[src/rtl/trig_tagger.sv]
// -----------------------------------------------------------------------------
// trig_tagger
//   Builds timestamped TRIG/BEGIN/END records from the trigger stage pulses and
//   queues them in a small show-ahead FIFO for the readout sequencer.
//   The trigpulse that opens a long cycle pulse is filtered out. To do this,
//   each trigger is held pending for HOLD clocks. It is discarded if cycleend
//   arrives before it is committed.
//
// Ports
//   clk        in   160 MHz clock
//   rst_n      in   asynchronous active-low reset
//   enable     in   recording enable; 0 forces IDLE and blocks writes
//   trigpulse  in   1-clk trigger pulse
//   cycleend   in   1-clk spill-end pulse
//   cyclebegin in   1-clk spill-begin pulse
//   rd_ready   in   consumer accepts head record
//   rd_valid   out  FIFO non-empty
//   rd_data    out  {type[1:0], num[CNTW-1:0], ts[TSW-1:0]}; 00 TRIG, 01 BEGIN, 10 END
//   lost       out  records dropped on FIFO full (saturating)
// -----------------------------------------------------------------------------
module trig_tagger #(
    parameter int TSW    = 32,
    parameter int CNTW   = 16,
    parameter int HOLD   = 200,
    parameter int DEPTHL = 2
) (
    input  logic                   clk,
    input  logic                   rst_n,
    input  logic                   enable,
    input  logic                   trigpulse,
    input  logic                   cycleend,
    input  logic                   cyclebegin,
    input  logic                   rd_ready,
    output logic                   rd_valid,
    output logic [2+CNTW+TSW-1:0]  rd_data,
    output logic [15:0]            lost
);
    localparam int RW    = 2 + CNTW + TSW;
    localparam int DEPTH = 1 << DEPTHL;
    localparam int AW    = (HOLD > 1) ? $clog2(HOLD) : 1;

    localparam logic [1:0] ST_IDLE  = 2'd0;
    localparam logic [1:0] ST_SPILL = 2'd1;
    localparam logic [1:0] ST_GAP   = 2'd2;

    localparam logic [1:0] TY_TRIG  = 2'b00;
    localparam logic [1:0] TY_BEGIN = 2'b01;
    localparam logic [1:0] TY_END   = 2'b10;

    logic [1:0]        state_q,   state_d;
    logic [TSW-1:0]    ts_q,      ts_d;
    logic [CNTW-1:0]   trigcnt_q, trigcnt_d;
    logic [CNTW-1:0]   cycnum_q,  cycnum_d;
    logic              pend_q,    pend_d;
    logic [TSW-1:0]    pend_ts_q, pend_ts_d;
    logic [AW-1:0]     age_q,     age_d;
    logic [RW-1:0]     mem_q [DEPTH];
    logic [RW-1:0]     mem_d [DEPTH];
    logic [DEPTHL-1:0] wr_ptr_q,  wr_ptr_d;
    logic [DEPTHL-1:0] rd_ptr_q,  rd_ptr_d;
    logic [DEPTHL:0]   count_q,   count_d;
    logic [15:0]       lost_q,    lost_d;

    logic          wr_en;
    logic [RW-1:0] wr_rec;
    logic          pop, push, full;

    // Event recording FSM and pending-trigger holding register
    always_comb begin
        state_d   = state_q;
        ts_d      = ts_q + 1'b1;
        trigcnt_d = trigcnt_q;
        cycnum_d  = cycnum_q;
        pend_d    = pend_q;
        pend_ts_d = pend_ts_q;
        age_d     = pend_q ? age_q + 1'b1 : age_q;
        wr_en     = 1'b0;
        wr_rec    = '0;

        if (!enable) begin
            state_d = ST_IDLE;
            pend_d  = 1'b0;
        end else if (state_q == ST_SPILL) begin
            if (cycleend) begin
                // The still-pending trigger was the leading edge of the cycle pulse.
                pend_d  = 1'b0;
                wr_en   = 1'b1;
                wr_rec  = {TY_END, trigcnt_q, ts_q};
                state_d = ST_GAP;
            end else if (trigpulse) begin
                if (pend_q) begin
                    wr_en     = 1'b1;
                    wr_rec    = {TY_TRIG, trigcnt_q, pend_ts_q};
                    trigcnt_d = trigcnt_q + 1'b1;
                end
                pend_d    = 1'b1;
                pend_ts_d = ts_q;
                age_d     = '0;
            end else if (pend_q && age_q == AW'(HOLD - 1)) begin
                wr_en     = 1'b1;
                wr_rec    = {TY_TRIG, trigcnt_q, pend_ts_q};
                trigcnt_d = trigcnt_q + 1'b1;
                pend_d    = 1'b0;
            end
        end else if (cyclebegin) begin
            wr_en     = 1'b1;
            wr_rec    = {TY_BEGIN, cycnum_q, ts_q};
            cycnum_d  = cycnum_q + 1'b1;
            trigcnt_d = '0;
            state_d   = ST_SPILL;
        end
    end

    // Show-ahead FIFO; a write into a full FIFO still lands if the head pops this clk
    always_comb begin
        full     = (count_q == (DEPTHL+1)'(DEPTH));
        pop      = (count_q != '0) && rd_ready;
        push     = wr_en && (!full || pop);
        mem_d    = mem_q;
        wr_ptr_d = wr_ptr_q;
        rd_ptr_d = rd_ptr_q;
        count_d  = count_q;
        lost_d   = lost_q;

        if (push) begin
            mem_d[wr_ptr_q] = wr_rec;
            wr_ptr_d        = wr_ptr_q + 1'b1;
        end
        if (pop) begin
            rd_ptr_d = rd_ptr_q + 1'b1;
        end
        if (push && !pop) begin
            count_d = count_q + 1'b1;
        end else if (pop && !push) begin
            count_d = count_q - 1'b1;
        end
        if (wr_en && !push && lost_q != 16'hFFFF) begin
            lost_d = lost_q + 1'b1;
        end
    end

    always_ff @(posedge clk or negedge rst_n) begin
        if (!rst_n) begin
            state_q   <= ST_IDLE;
            ts_q      <= '0;
            trigcnt_q <= '0;
            cycnum_q  <= '0;
            pend_q    <= 1'b0;
            pend_ts_q <= '0;
            age_q     <= '0;
            for (int i = 0; i < DEPTH; i++) begin
                mem_q[i] <= '0;
            end
            wr_ptr_q  <= '0;
            rd_ptr_q  <= '0;
            count_q   <= '0;
            lost_q    <= '0;
        end else begin
            state_q   <= state_d;
            ts_q      <= ts_d;
            trigcnt_q <= trigcnt_d;
            cycnum_q  <= cycnum_d;
            pend_q    <= pend_d;
            pend_ts_q <= pend_ts_d;
            age_q     <= age_d;
            mem_q     <= mem_d;
            wr_ptr_q  <= wr_ptr_d;
            rd_ptr_q  <= rd_ptr_d;
            count_q   <= count_d;
            lost_q    <= lost_d;
        end
    end

    assign rd_valid = (count_q != '0);
    assign rd_data  = mem_q[rd_ptr_q];
    assign lost     = lost_q;

endmodule

[config.mk]
export PLATFORM = ihp-sg13g2
export DESIGN_NAME = trig_tagger
export DESIGN_NICKNAME = d
export VERILOG_FILES = /design/src/rtl/trig_tagger.sv
export SDC_FILE = /design/constraint.sdc
export NUM_CORES = 1
export LEC_CHECK = 0
export BUFFER_PORTS_ARGS = -buffer_cell sg13g2_buf_2
export CORE_UTILIZATION = 65
export DETAILED_ROUTE_END_ITERATION = 10
export PLACE_DENSITY = 0.87
export SLEW_MARGIN = 20
export SYNTH_ARGS = -nofsm -noshare
export SYNTH_HDL_FRONTEND = slang
export SYNTH_SLANG_ARGS = --single-unit
export TNS_END_PERCENT = 1
[constraint.sdc]
create_clock -name clk -period 4.51 [get_ports clk]
set_input_delay 0.2255 -clock clk [delete_from_list [all_inputs] [get_ports clk]]
set_output_delay 0.2255 -clock clk [all_outputs]
set_load 0.01 [all_outputs]
# Word level (Yosys, flattened, before mapping)

Cells that the tools add are included.

Add/sub/neg operators: 9
$mul: 0
Divide/modulo/power cells: 0
$lt $le $gt $ge: 3
Eq/ne operators: 11
Shift operators: 0
Mux-type cells: 42
Bitwise gates (word level): 4
Reduce and logical (&&, ||, !) cells: 20

Operators by type and width:

| operator                                                                | number |
|---|---|
| 50-bit two-way mux                                                      | 7 |
| 200-bit bitwise mux                                                     | 1 |
| 50-bit binary-select mux with 2-bit select                              | 1 |
| 50-bit demux with 2-bit select                                          | 1 |
| 16-bit two-way mux                                                      | 6 |
| 48-bit two-way mux                                                      | 2 |
| 49-bit two-way mux                                                      | 1 |
| 16-bit by 1-bit adder with 16-bit output, second input constant         | 3 |
| 8-bit two-way mux                                                       | 5 |
| 32-bit by 1-bit adder with 32-bit output, second input constant         | 1 |
| 16-bit inequality test, second input constant                           | 1 |
| 1-bit two-way mux                                                       | 12 |
| 8-bit by 1-bit adder with 8-bit output, second input constant           | 1 |
| 8-bit == test, second input constant                                    | 1 |
| 1-bit logical AND                                                       | 8 |
| 2-bit two-way mux                                                       | 4 |
| 3-bit >= comparator, second input constant                              | 2 |
| 3-bit two-way mux                                                       | 2 |
| 3-bit inequality test, second input constant                            | 2 |
| 2-bit NOT with 3-bit output                                             | 2 |
| 5-bit AND reduction                                                     | 1 |
| 2-bit by 1-bit adder with 2-bit output, second input constant           | 2 |
| 4-bit by 1-bit inequality test with 1-bit output, second input constant | 1 |
| 2-bit AND reduction                                                     | 2 |
| other kinds (16)                                                        | 20 |

Bits in registers: 330
Latch bits: 0
RAM bits: 0
ROM bits: 0
Output and inout bits: 67
Memories kept: 0

# Logic depth before layout (Yosys ltp)

Gate-level depths: netlist of the first run.

Word-level depth: 12
Mapped depth: 11

# Least setup slack after synthesis of the first run

Ideal clock, no wire load.

Path kind: reg2reg
Start: register pend_q
End: register mem_q[133] (netlist name)
Setup time: 0.122 ns
Data arrival time: 1.458 ns
Path slack: 2.930 ns
Stages on the path, launching flop included: 12
Period minus slack after synthesis: 1.580 ns
Path through: dfrbpq_1 buf_16 and4_1 buf_8 and4_2 a221oi_1 nand2b_1 buf_4 nor3_2 buf_8 buf_16 mux2_1

Word-level cells in the longest chain between the ends: 7
Elaborated cells between the ends (all ways): 15
Classes of those cells: 13 x mux; 2 x reduce/logical

RTL lines:

| element                                                  | RTL line | text |
|---|---|---|
| from (decl)                                              | 54       | `logic pend_q, pend_d;` |
| from (signal assigned)                                   | 163      | `pend_q <= pend_d;` |
| 1-bit logical AND                                        | 99       | `end else if (pend_q && age_q == AW'(HOLD - 1)) begin` |
| 48-bit two-way mux or 1-bit two-way mux (tied branches)  | 99       |  |
| 50-bit two-way mux or 1-bit two-way mux (tied branches)  | 90       | `end else if (trigpulse) begin` |
| 50-bit two-way mux or 1-bit two-way mux (tied branches)  | 84       | `if (cycleend) begin` |
| 50-bit two-way mux or 1-bit two-way mux (tied branches)  | 83       | `end else if (state_q == ST_SPILL) begin` |
| 50-bit two-way mux or 1-bit two-way mux (tied branches)  | 80       | `if (!enable) begin` |
| 200-bit bitwise mux or 1-bit logical AND (tied branches) | 126, 118 |  |
| to (signal assigned)                                     | 166      | `mem_q <= mem_d;` |
| to (decl)                                                | 57       | `logic [RW-1:0] mem_q [DEPTH];` |

Several ways; a longest one is shown, not always the timed one.
A chain may end at the register's enable or synchronous reset.

# Worst setup path after layout of the first run

Start: register pend_q
End: register mem_q[165] (netlist name)

Same word-level chain as after synthesis.

==> results of run 1 <==
-- worst register-to-register path, stage by stage, from the launching register on --
cell and delay, ps:
dfrbpq_1 250, and4_1 250, and4_2 230, a221oi_1 210
nand2b_1 290, nor3_2 240, buf_1 280, buf_1 230
buf_1 240, mux2_1 210
-- cells in the mapped netlist, drive strengths merged --
master  number  area share, %
nand4       22           0.84
or2          3          0.096
and2        38            1.2
nor2b        5           0.17
xnor2       61            3.1
and4         9           0.47
nand2       59            1.5
mux2       228             15
nand3b       4           0.18
mux4        50            6.7
nand2b       5           0.16
inv         35           0.69
and3        10           0.45
a21oi       10           0.34
dfrbpq     330             57
a21o        35            1.6
nor4         4           0.23
nand3       30           0.96
o21ai       32            1.0
xor2        20            1.0
nor3        22           0.86
a22oi        2          0.077
nor2        40            1.0
a221oi       2           0.10
buf         85            5.5
-- logic make-up (layout without fill, tap and decap cells) --
kind of cell | after synthesis | after routing | share of synthesized area (%)
buffers and inverters | 120 | 288 | 6.23
flip-flops | 330 | 330 | 57.0
multiplexers | 278 | 278 | 21.3
AND/OR/NAND/NOR | 251 | 251 | 8.18
XOR/XNOR | 81 | 81 | 4.15
AO/OA/AOI/OAI | 81 | 81 | 3.11
-- final timing paths --
path,endpoint,slack [ps],cells after the start
setup / recovery,mem_q[165]$_DFFE_PN0P_,1950,9
hold / removal,rd_ptr_q[0]$_DFFE_PN0P_,140,3
setup reg to reg,mem_q[165]$_DFFE_PN0P_,1950,9
hold reg to reg,pend_ts_q[22]$_DFFE_PN0P_,280,2
max in group asynchronous,mem_q[16]$_DFFE_PN0P_,3030,6
min in group asynchronous,mem_q[42]$_DFFE_PN0P_,160,1
-- flip-flops by register name, indices dropped and copies added, names as in the netlist --
name and flops:
age_q 8, count_q 3, cycnum_q 16, lost 16, mem_q 200, pend_q 1
pend_ts_q 32, rd_ptr_q 2, state_q 2, trigcnt_q 16, ts_q 32, wr_ptr_q 2
-- power by group through the flow --
stage | sequential (W) | clock, W | combinational [W]
finish | 0.00455 | 0.00256 | 0.00126
global route | 0.00457 | 0.00267 | 0.00133
CTS | 0.00455 | 0.00257 | 0.00127
detailed placement | 0.00457 | 0 | 0.00126
global placement | 0.00457 | 0 | 0.00124
floorplan | 0.00452 | 0 | 0.00112
-- through the flow --
stage / total power (W) / hold WS [ps] / utilization [%]
2_1_floorplan: 0.00564 / 260 / -
3_3_place_gp: 0.00580 / 270 / 66.6
3_5_place_dp: 0.00584 / 273 / 66.6
4_1_cts: 0.00839 / 116 / 72.4
5_1_grt: 0.00857 / 116 / 72.4
6_report: 0.00837 / 141 / 72.4
-- per-layer routing --
layer,vias to the layer above,track usage [%],part of all wire (%)
Metal3,169,15.0,43
Metal4,2,0.0513,2.0
Metal5,-,0,0.050
Metal1,4672,-,-
Metal2,4365,25.3,55
-- area by class of cell --
type                    instances  area [um2]
flip-flops and latches        330       16200
fillers                      1600       11800
multi-input cells             691       10400
clock buffers                  58        2430
repair buffers                195        1550
inverters                      35         196
==> results.txt, run 1 <==
Metal4 routed WL: 858 um
Post-CTS Resized: 0
Worst vdd ir: 3.84 mV
Worst EP required: 4710 ps
Arr. time, crit path: 2760 ps
Die ar.: 59500 um2
Worst setup SP type: register
Hold_buf cts: 0
PD cells: 272 nW/um2
Hpwl dp: 31600 um
Most common cell after layout, fill and taps aside: dfrbpq_1
Die width: 244 um
Metal3 WL post-DR: 18700 um
Critical path origin: pend_q$_DFFE_PN0P_
Fmax: 391 MHz
# Taps: 0
Post-route cell area: 30800 um2
DRC viols: 0
CP max stage delay: 290 ps
Setup Fix Bufs, Post-CTS: 0
Placer congestion estimate: 0.481
Internal power: 0.00692 W
# port buffers: 73
Leak: 979 nW
Dpl ws: 2000 ps
Sequential area share after synthesis: 57.0%
Mapped Area: 28400 um2
Net Count, Synth: 1148
GR Overflow Total: 0
Yosys reg bits: 330
Cell at the slowest stage of the critical path: nand2b_1
Cell family with most CP delay: simple AND/OR/NAND/NOR gates
Reg clk slew, reported paths: 20 ps
Final TNS setup: 0 ps
Ratio of cells with drive above 1 in the final layout: 11.1%
Critical hold path startpoint: rd_ready
Clock skew: 7.90 ps
Total clock sinks: 330
Most frequent cells in the layout: dfrbpq_1, mux2_1, buf_1
Detailed Routing Iterations Pass 1: 5
Clock tree root driver cell: buf_8
FF-to-FF Start: pend_q$_DFFE_PN0P_
Status: completed
Initial antenna violation count: 0
Via count: 9208
Relative slew slack: 80.9%
Yosys warnings: 1
Sw Ratio: 17.4%
RSZ-0062 raised after global routing: no
Max-fanout violation count: 0
Dpl cell area: 28300 um2
Post-synthesis cell type count: 37
Worst-Margin Slew: 478 ps
H-tree levels: 3
Tcrit/Tclk final: 56.8%
Boundary Pins: 74
Number of vias per cell: 7.03
Cell Chain, Critical Path: and4_1 > and4_2 > a221oi_1 > nand2b_1 > nor3_2 > buf_1 > buf_1 > buf_1 > mux2_1
Crit path max fanout: 8
Max-Cap Viols: 0
Register share of total power: 54.3%
Area growth syn-to-layout: 8.50%
Post-route ant nets: 0
Wl on Metal2: 24400 um
Clock power share: 30.6%
Synthesized netlist cell count: 1141
Hold Vio Cnt, Final: 0
Placed Cells: 1251
WL/cell: 33.5 um
Pins Over Slew Limit: 0
Psw: 0.00145 W
Initial drt markers: 482
Non-Filler Instances: 1309
Buf/Inv on CP: 3
TritonCTS clock tree: built
Comb power frac: 15.1%
Row cnt: 54
Initial Utilization: 66.7%
Mean Syn Cell Area: 24.8 um2
Clock buffer count from CTS: 51
Clock Path Buffers: 3
Total track usage: 9.82%
Core outline area: 42500 um2
Critical path type: reg2reg
Die height: 244 um
Worst Hold Class: in2reg
Vias in the first global route: 10007
First-pass GRT wire length: 69900 um
Largest net degree at the start of global routing: 9
Worst Setup End Kind: register
Most common cell type on the critical path: buf_1
Nets@finish: 1311
N_diodes: 0
Final wirelength: 43900 um
Final setup margin: 1950 ps
Final worst path period need: 2560 ps
Finish-stage setup viols: 0
Worst-Skew Late Latency: 320 ps
Power figures use the tool's default switching activity.
==> run 2: changes to the inputs <==
--- a/config.mk
+++ b/config.mk
@@ -6,9 +6,9 @@
 export NUM_CORES = 1
 export LEC_CHECK = 0
 export BUFFER_PORTS_ARGS = -buffer_cell sg13g2_buf_2
-export CORE_UTILIZATION = 65
+export CORE_UTILIZATION = 60
 export DETAILED_ROUTE_END_ITERATION = 10
-export PLACE_DENSITY = 0.87
+export PLACE_DENSITY = 0.81
 export SLEW_MARGIN = 20
 export SYNTH_ARGS = -nofsm -noshare
 export SYNTH_HDL_FRONTEND = slang
==> constraint.sdc (replaced) <==
create_clock -name clk -period 2.66 [get_ports clk]
set_input_delay 0.133 -clock clk [delete_from_list [all_inputs] [get_ports clk]]
set_output_delay 0.133 -clock clk [all_outputs]
set_load 0.01 [all_outputs]
==> run 2 against run 1 <==
- count of clock-buffer cells in the layout unchanged
- total power increased by 69%
- combinational power up 70%
- register-to-register slack got worse by 1400 ps
- cell count grew 0.76%
- hold slack got worse by 84 ps
- sequential power increased by 70%
- sequential cell count unchanged
- wire length is 3.1% lower
- critical endpoint is now mem_q[69]$_DFFE_PN0P_
==> results.txt, run 2 (same netlist as run 1, synthesis figures left out) <==
Status: completed (unchanged)
Via count: 9027 (was 9208)
Hold_buf cts: 0 (unchanged)
Top Registers: mem_q (200), pend_ts_q (32), ts_q (32) (unchanged)
Number of vias per cell: 6.84 (was 7.03)
Worst setup SP type: register (unchanged)
Crit path max fanout: 7 (was 8)
Dpl cell area: 28500 um2 (was 28300 um2)
N_diodes: 0 (unchanged)
Area growth syn-to-layout: 8.93% (was 8.50%)
Leak: 1230 nW (was 979 nW)
# Taps: 0 (unchanged)
Post-route cell area: 30900 um2 (was 30800 um2)
Wl on Metal2: 23300 um (was 24400 um)
Initial antenna violation count: 0 (unchanged)
Clock buffer count from CTS: 51 (unchanged)
Row cnt: 57 (was 54)
Tcrit/Tclk final: 80.6% (was 56.8%)
Setup Fix Bufs, Post-CTS: 0 (unchanged)
Ratio of cells with drive above 1 in the final layout: 12.4% (was 11.1%)
Final TNS setup: 0 ps (unchanged)
# port buffers: 73 (unchanged)
Boundary Pins: 74 (unchanged)
Initial Utilization: 60.7% (was 66.7%)
Total clock sinks: 330 (unchanged)
H-tree levels: 3 (unchanged)
Reg clk slew, reported paths: 30 ps (was 20 ps)
Max FFs per register: 200 (unchanged)
RSZ-0062 raised after global routing: no (unchanged)
DRC viols: 0 (unchanged)
Dpl ws: 524 ps (was 2000 ps)
Cell at the slowest stage of the critical path: nand2b_1 (unchanged)
Critical path type: reg2reg (unchanged)
Hold Vio Cnt, Final: 0 (unchanged)
Vias in the first global route: 9943 (was 10007)
Relative slew slack: 79.0% (was 80.9%)
Final wirelength: 42500 um (was 43900 um)
Hpwl dp: 31600 um (about the same)
Clock Path Buffers: 3 (unchanged)
GR Overflow Total: 0 (unchanged)
Worst-Margin Slew: 526 ps (was 478 ps)
# fillers: 1950 (was 1600)
Post-route ant nets: 0 (unchanged)
WHS: 56.8 ps (was 141 ps)
Pins Over Slew Limit: 0 (unchanged)
Metal3 WL post-DR: 18700 um (about the same)
Max-Cap Viols: 0 (unchanged)
Finish-stage setup viols: 0 (unchanged)
Arr. time, crit path: 2340 ps (was 2760 ps)
Detailed Routing Iterations Pass 1: 4 (was 5)
Die ar.: 63700 um2 (was 59500 um2)
Worst EP required: 2860 ps (was 4710 ps)
Placer congestion estimate: 0.493 (was 0.481)
Total track usage: 8.77% (was 9.82%)
Worst-Skew Late Latency: 320 ps (about the same)
Post-CTS Resized: 0 (unchanged)
Die height: 252 um (was 244 um)
Buf/Inv on CP: 2 (was 3)
Worst Hold Class: in2reg (unchanged)
Storage cell area: 16200 um2 (unchanged)
First-pass GRT wire length: 68100 um (was 69900 um)
Clock skew: 7.90 ps (about the same)
Most frequent cells in the layout: dfrbpq_1, mux2_1, buf_1 (unchanged)
WL/cell: 32.2 um (was 33.5 um)
CP max stage delay: 280 ps (was 290 ps)
TritonCTS clock tree: built (unchanged)
Die width: 252 um (was 244 um)
Worst vdd ir: 8.48 mV (was 3.84 mV)
Nets@finish: 1321 (was 1311)
PD cells: 459 nW/um2 (was 272 nW/um2)
Cell family with most CP delay: simple AND/OR/NAND/NOR gates (unchanged)
Final setup margin: 517 ps (was 1950 ps)
Multi-input gate area: 10400 um2 (unchanged)
Worst Setup End Kind: register (unchanged)
Initial drt markers: 468 (was 482)
Fmax: 467 MHz (was 391 MHz)
Clock tree root driver cell: buf_8 (unchanged)
Max-fanout violation count: 0 (unchanged)
Largest net degree at the start of global routing: 9 (unchanged)
Metal4 routed WL: 595 um (was 858 um)
Core outline area: 46700 um2 (was 42500 um2)
Cell Chain, Critical Path: and4_1 > and4_2 > a221oi_1 > nand2b_1 > nor3_2 > buf_2 > buf_1 > mux2_1 (was and4_1 > and4_2 > a221oi_1 > nand2b_1 > nor3_2 > buf_1 > buf_1 > buf_1 > mux2_1)
Most common cell after layout, fill and taps aside: dfrbpq_1 (unchanged)
Top reg by flops: mem_q (unchanged)
Final worst path period need: 2140 ps (was 2560 ps)
[run 2: cell count changes in the layout (fill, tap and decap cells not counted), sizes merged]
cell,change
buf,+10
[run 2: worst min-delay path: stages]
cell and delay [ps]:
buf_2 80, a22oi_1 80, nor2_1 40
[run 2: per-stage QoR]
stage / utilization [%] / std cells / power, W
CTS: 66.1 / 1319 / 0.0142
global placement: 60.9 / 1261 / 0.00986
detailed placement: 60.9 / 1261 / 0.00991
floorplan: - / 1141 / 0.00956
finish: 66.1 / 1319 / 0.0142
global route: 66.1 / 1319 / 0.0145
[run 2: area by class of cell]
type,count,area share (%)
inverters,35,0.634
flip-flops and latches,330,52.3
multi-input cells,691,33.7
repair buffers,205,5.40
clock buffers,58,7.88
[run 2: path summary, 6_finish.rpt]
kind                                    startpoint                 endpoint  slack, ps  cells past startpoint
setup / recovery                pend_q$_DFFE_PN0P_    mem_q[69]$_DFFE_PN0P_        520                      8
hold / removal                           trigpulse       pend_q$_DFFE_PN0P_         60                      3
setup reg to reg                pend_q$_DFFE_PN0P_    mem_q[69]$_DFFE_PN0P_        520                      8
hold reg to reg            cycnum_q[8]$_DFFE_PN0P_  cycnum_q[8]$_DFFE_PN0P_        280                      1
max in group asynchronous                    rst_n   mem_q[179]$_DFFE_PN0P_       1660                      5
min in group asynchronous                    rst_n  cycnum_q[4]$_DFFE_PN0P_        100                      1
[run 2: where the power goes]
group,internal (W),switching (W)
clock network,0.00291,0.00142
logic,0.00137,0.000764
registers,0.00746,0.000253
total,0.0117,0.00244
[run 2: layer usage]
layer / share of wire [%] / global-route usage (%)
Metal4: 1.4 / 0.169
Metal2: 55 / 22.0
Metal5: 0 / 0
Metal3: 44 / 13.8
==> run 3: changes to the inputs <==
==> constraint.sdc (replaced) <==
create_clock -name clk -period 2 [get_ports clk]
set_input_delay 0.1 -clock clk [delete_from_list [all_inputs] [get_ports clk]]
set_output_delay 0.1 -clock clk [all_outputs]
set_load 0.01 [all_outputs]
==> run 3 against run 2 <==
- sequential power grew 33%
- via count grew 2.3%
- final area grew 0.92%
- wire length grew 4.7%
- first-iteration DRC count shrank 9.8%
- clock skew grew 1.1 ps
- hold slack lost 10 ps
- register-to-register slack lost 370 ps
- sequential cell count is the same
- largest cell class unchanged
- largest power group unchanged
- highest routed layer is now Metal5
==> results.txt, run 3 (same netlist as run 1, synthesis figures left out) <==
Non-Filler Instances: 1344 (was 1319)
Most frequent cells in the layout: dfrbpq_1, mux2_1, buf_1 (unchanged)
Register share of total power: 54.1% (was 54.4%)
Initial antenna violation count: 0 (unchanged)
Row cnt: 57 (unchanged)
Relative slew slack: 80.0% (was 79.0%)
Hpwl dp: 32400 um (was 31600 um)
Boundary Pins: 74 (unchanged)
# fillers: 1948 (was 1950)
Max FFs per register: 200 (unchanged)
Worst EP required: 2190 ps (was 2860 ps)
Detailed Routing Iterations Pass 1: 5 (was 4)
Worst setup SP type: register (unchanged)
Core outline area: 46700 um2 (unchanged)
Worst vdd ir: 10.4 mV (was 8.48 mV)
Total clock sinks: 330 (unchanged)
WL/cell: 33.1 um (was 32.2 um)
Worst Setup End Kind: register (unchanged)
Final worst path period need: 1850 ps (was 2140 ps)
Pins Over Slew Limit: 0 (unchanged)
Max-Cap Viols: 0 (unchanged)
Post-route ant nets: 0 (unchanged)
Top reg by flops: mem_q (unchanged)
Storage cell area: 16200 um2 (unchanged)
Total track usage: 9.10% (was 8.77%)
Final wirelength: 44500 um (was 42500 um)
Buf/Inv on CP: 2 (unchanged)
Crit path max fanout: 8 (was 7)
Critical path type: reg2reg (unchanged)
Dpl cell area: 28700 um2 (was 28500 um2)
Clock skew: 9.03 ps (was 7.90 ps)
N_diodes: 0 (unchanged)
Ratio of cells with drive above 1 in the final layout: 13.8% (was 12.4%)
Area growth syn-to-layout: 9.93% (was 8.93%)
Multi-input gate area: 10400 um2 (about the same)
Clock power share: 30.5% (about the same)
Worst Hold Class: in2reg (unchanged)
Setup Fix Bufs, Post-CTS: 0 (unchanged)
PD cells: 609 nW/um2 (was 459 nW/um2)
Top Registers: mem_q (200), pend_ts_q (32), ts_q (32) (unchanged)
RSZ-0062 raised after global routing: no (unchanged)
Nets@finish: 1346 (was 1321)
DRC viols: 0 (unchanged)
Arr. time, crit path: 2050 ps (was 2340 ps)
Total Power: 0.0190 W (was 0.0142 W)
Placed Cells: 1284 (was 1261)
Fmax: 539 MHz (was 467 MHz)
Cell family with most CP delay: simple AND/OR/NAND/NOR gates (unchanged)
CP max stage delay: 260 ps (was 280 ps)
Tcrit/Tclk final: 92.7% (was 80.6%)
Comb power frac: 15.4% (was 15.1%)
Number of vias per cell: 6.87 (was 6.84)
Reg clk slew, reported paths: 30 ps (about the same)
Status: completed (unchanged)
Hold Vio Cnt, Final: 0 (unchanged)
Clock Path Buffers: 3 (unchanged)
Leak: 1220 nW (was 1230 nW)
Post-route cell area: 31200 um2 (was 30900 um2)
Clock buffer count from CTS: 51 (unchanged)
Cell Chain, Critical Path: and4_1 > and4_2 > a221oi_1 > nand2b_2 > nor3_2 > buf_2 > buf_2 > mux2_1 (was and4_1 > and4_2 > a221oi_1 > nand2b_1 > nor3_2 > buf_2 > buf_1 > mux2_1)
Via count: 9239 (was 9027)
Largest net degree at the start of global routing: 9 (unchanged)
Vias in the first global route: 10041 (was 9943)
H-tree levels: 3 (unchanged)
Cell at the slowest stage of the critical path: and4_1 (was nand2b_1)
Max-fanout violation count: 0 (unchanged)
# Taps: 0 (unchanged)
Die width: 252 um (unchanged)
Worst-Margin Slew: 502 ps (was 526 ps)
Post-route core utilization: 66.7% (was 66.1%)
Most common cell type on the critical path: buf_2
TritonCTS clock tree: built (unchanged)
Initial Utilization: 60.7% (unchanged)
GR Overflow Total: 0 (unchanged)
Most common cell after layout, fill and taps aside: dfrbpq_1 (unchanged)
Final TNS setup: 0 ps (unchanged)
# port buffers: 73 (unchanged)
Worst-Skew Late Latency: 320 ps (about the same)
Psw: 0.00330 W (was 0.00244 W)
Internal power: 0.0157 W (was 0.0117 W)
Clock tree root driver cell: buf_8 (unchanged)
Placer congestion estimate: 0.492 (was 0.493)
Die ar.: 63700 um2 (unchanged)
Metal4 routed WL: 820 um (was 595 um)
Die height: 252 um (unchanged)
First-pass GRT wire length: 70500 um (was 68100 um)
Sw Ratio: 17.4% (was 17.2%)
Finish-stage setup viols: 0 (unchanged)
Metal3 WL post-DR: 19600 um (was 18700 um)
Wl on Metal2: 24100 um (was 23300 um)
Initial drt markers: 422 (was 468)
## run 3: changes by cell type in the layout (fill, tap and decap cells not counted)
cell / before / now
buf_2: 91 / 105
buf_4: 0 / 5
buf_1: 113 / 116
dlygate4sd3_1: 0 / 2
buf_8: 10 / 11
nand2b_1: 5 / 4
nand2b_2: 0 / 1
## run 3: per-stage QoR
step / setup WS (ps) / hold WS [ps]
after floorplan: 420 / 197
after global placement: 158 / 271
after detailed placement: 107 / 275
after CTS: 81.4 / 21.6
after global routing: 12.4 / 25.1
final: 146 / 46.3
## run 3: final timing paths
check                                        startpoint                       to  slack (ps)  depth (start not counted)
worst max-delay path                 age_q[0]$_DFF_PN0_   mem_q[172]$_DFFE_PN0P_         150                          8
worst min-delay path                           rd_ready   count_q[0]$_DFFE_PN0P_          50                          4
worst max register to register       age_q[0]$_DFF_PN0_   mem_q[172]$_DFFE_PN0P_         150                          8
worst min register to register  cycnum_q[8]$_DFFE_PN0P_  cycnum_q[8]$_DFFE_PN0P_         280                          1
max in group asynchronous                         rst_n    mem_q[71]$_DFFE_PN0P_        1160                          5
min in group asynchronous                         rst_n   mem_q[139]$_DFFE_PN0P_          60                          1
## run 3: layout make-up
class | instances | area share [%]
Sequential cell | 330 | 51.9
Multi-Input combinational cell | 691 | 33.4
Clock buffer | 58 | 7.81
Timing Repair Buffer | 230 | 6.25
Inverter | 35 | 0.629
## run 3: power groups by stage
stage,registers [W],logic (W),clock network [W]
finish,0.0103,0.00293,0.00578
global route,0.0103,0.00310,0.00601
CTS,0.0103,0.00295,0.00580
detailed placement,0.0103,0.00293,0
global placement,0.0103,0.00289,0
floorplan,0.0102,0.00253,0
## run 3: metal layers
layer | up-vias | share of wire [%] | global-route usage (%)
Metal1 | 4721 | - | -
Metal4 | 2 | 1.8 | 0.0948
Metal2 | 4383 | 54 | 22.9
Metal3 | 133 | 44 | 14.3
Metal5 | - | 0.025 | 0
## run 3: what timing repair did
item | CTS | global route
hold endpoints to repair | 2 | 0
gates resized for setup | 0 | 1
hold buffers | 2 | 0
setup endpoints to repair | 0 | 48
## run 3: tightest hold or removal path: cells and delay by family
kind | cells | cell delay [ps]
xor+xnor | 1 | 60
buf+inv | 1 | 70
simple gates | 1 | 40
compound gates | 1 | 50
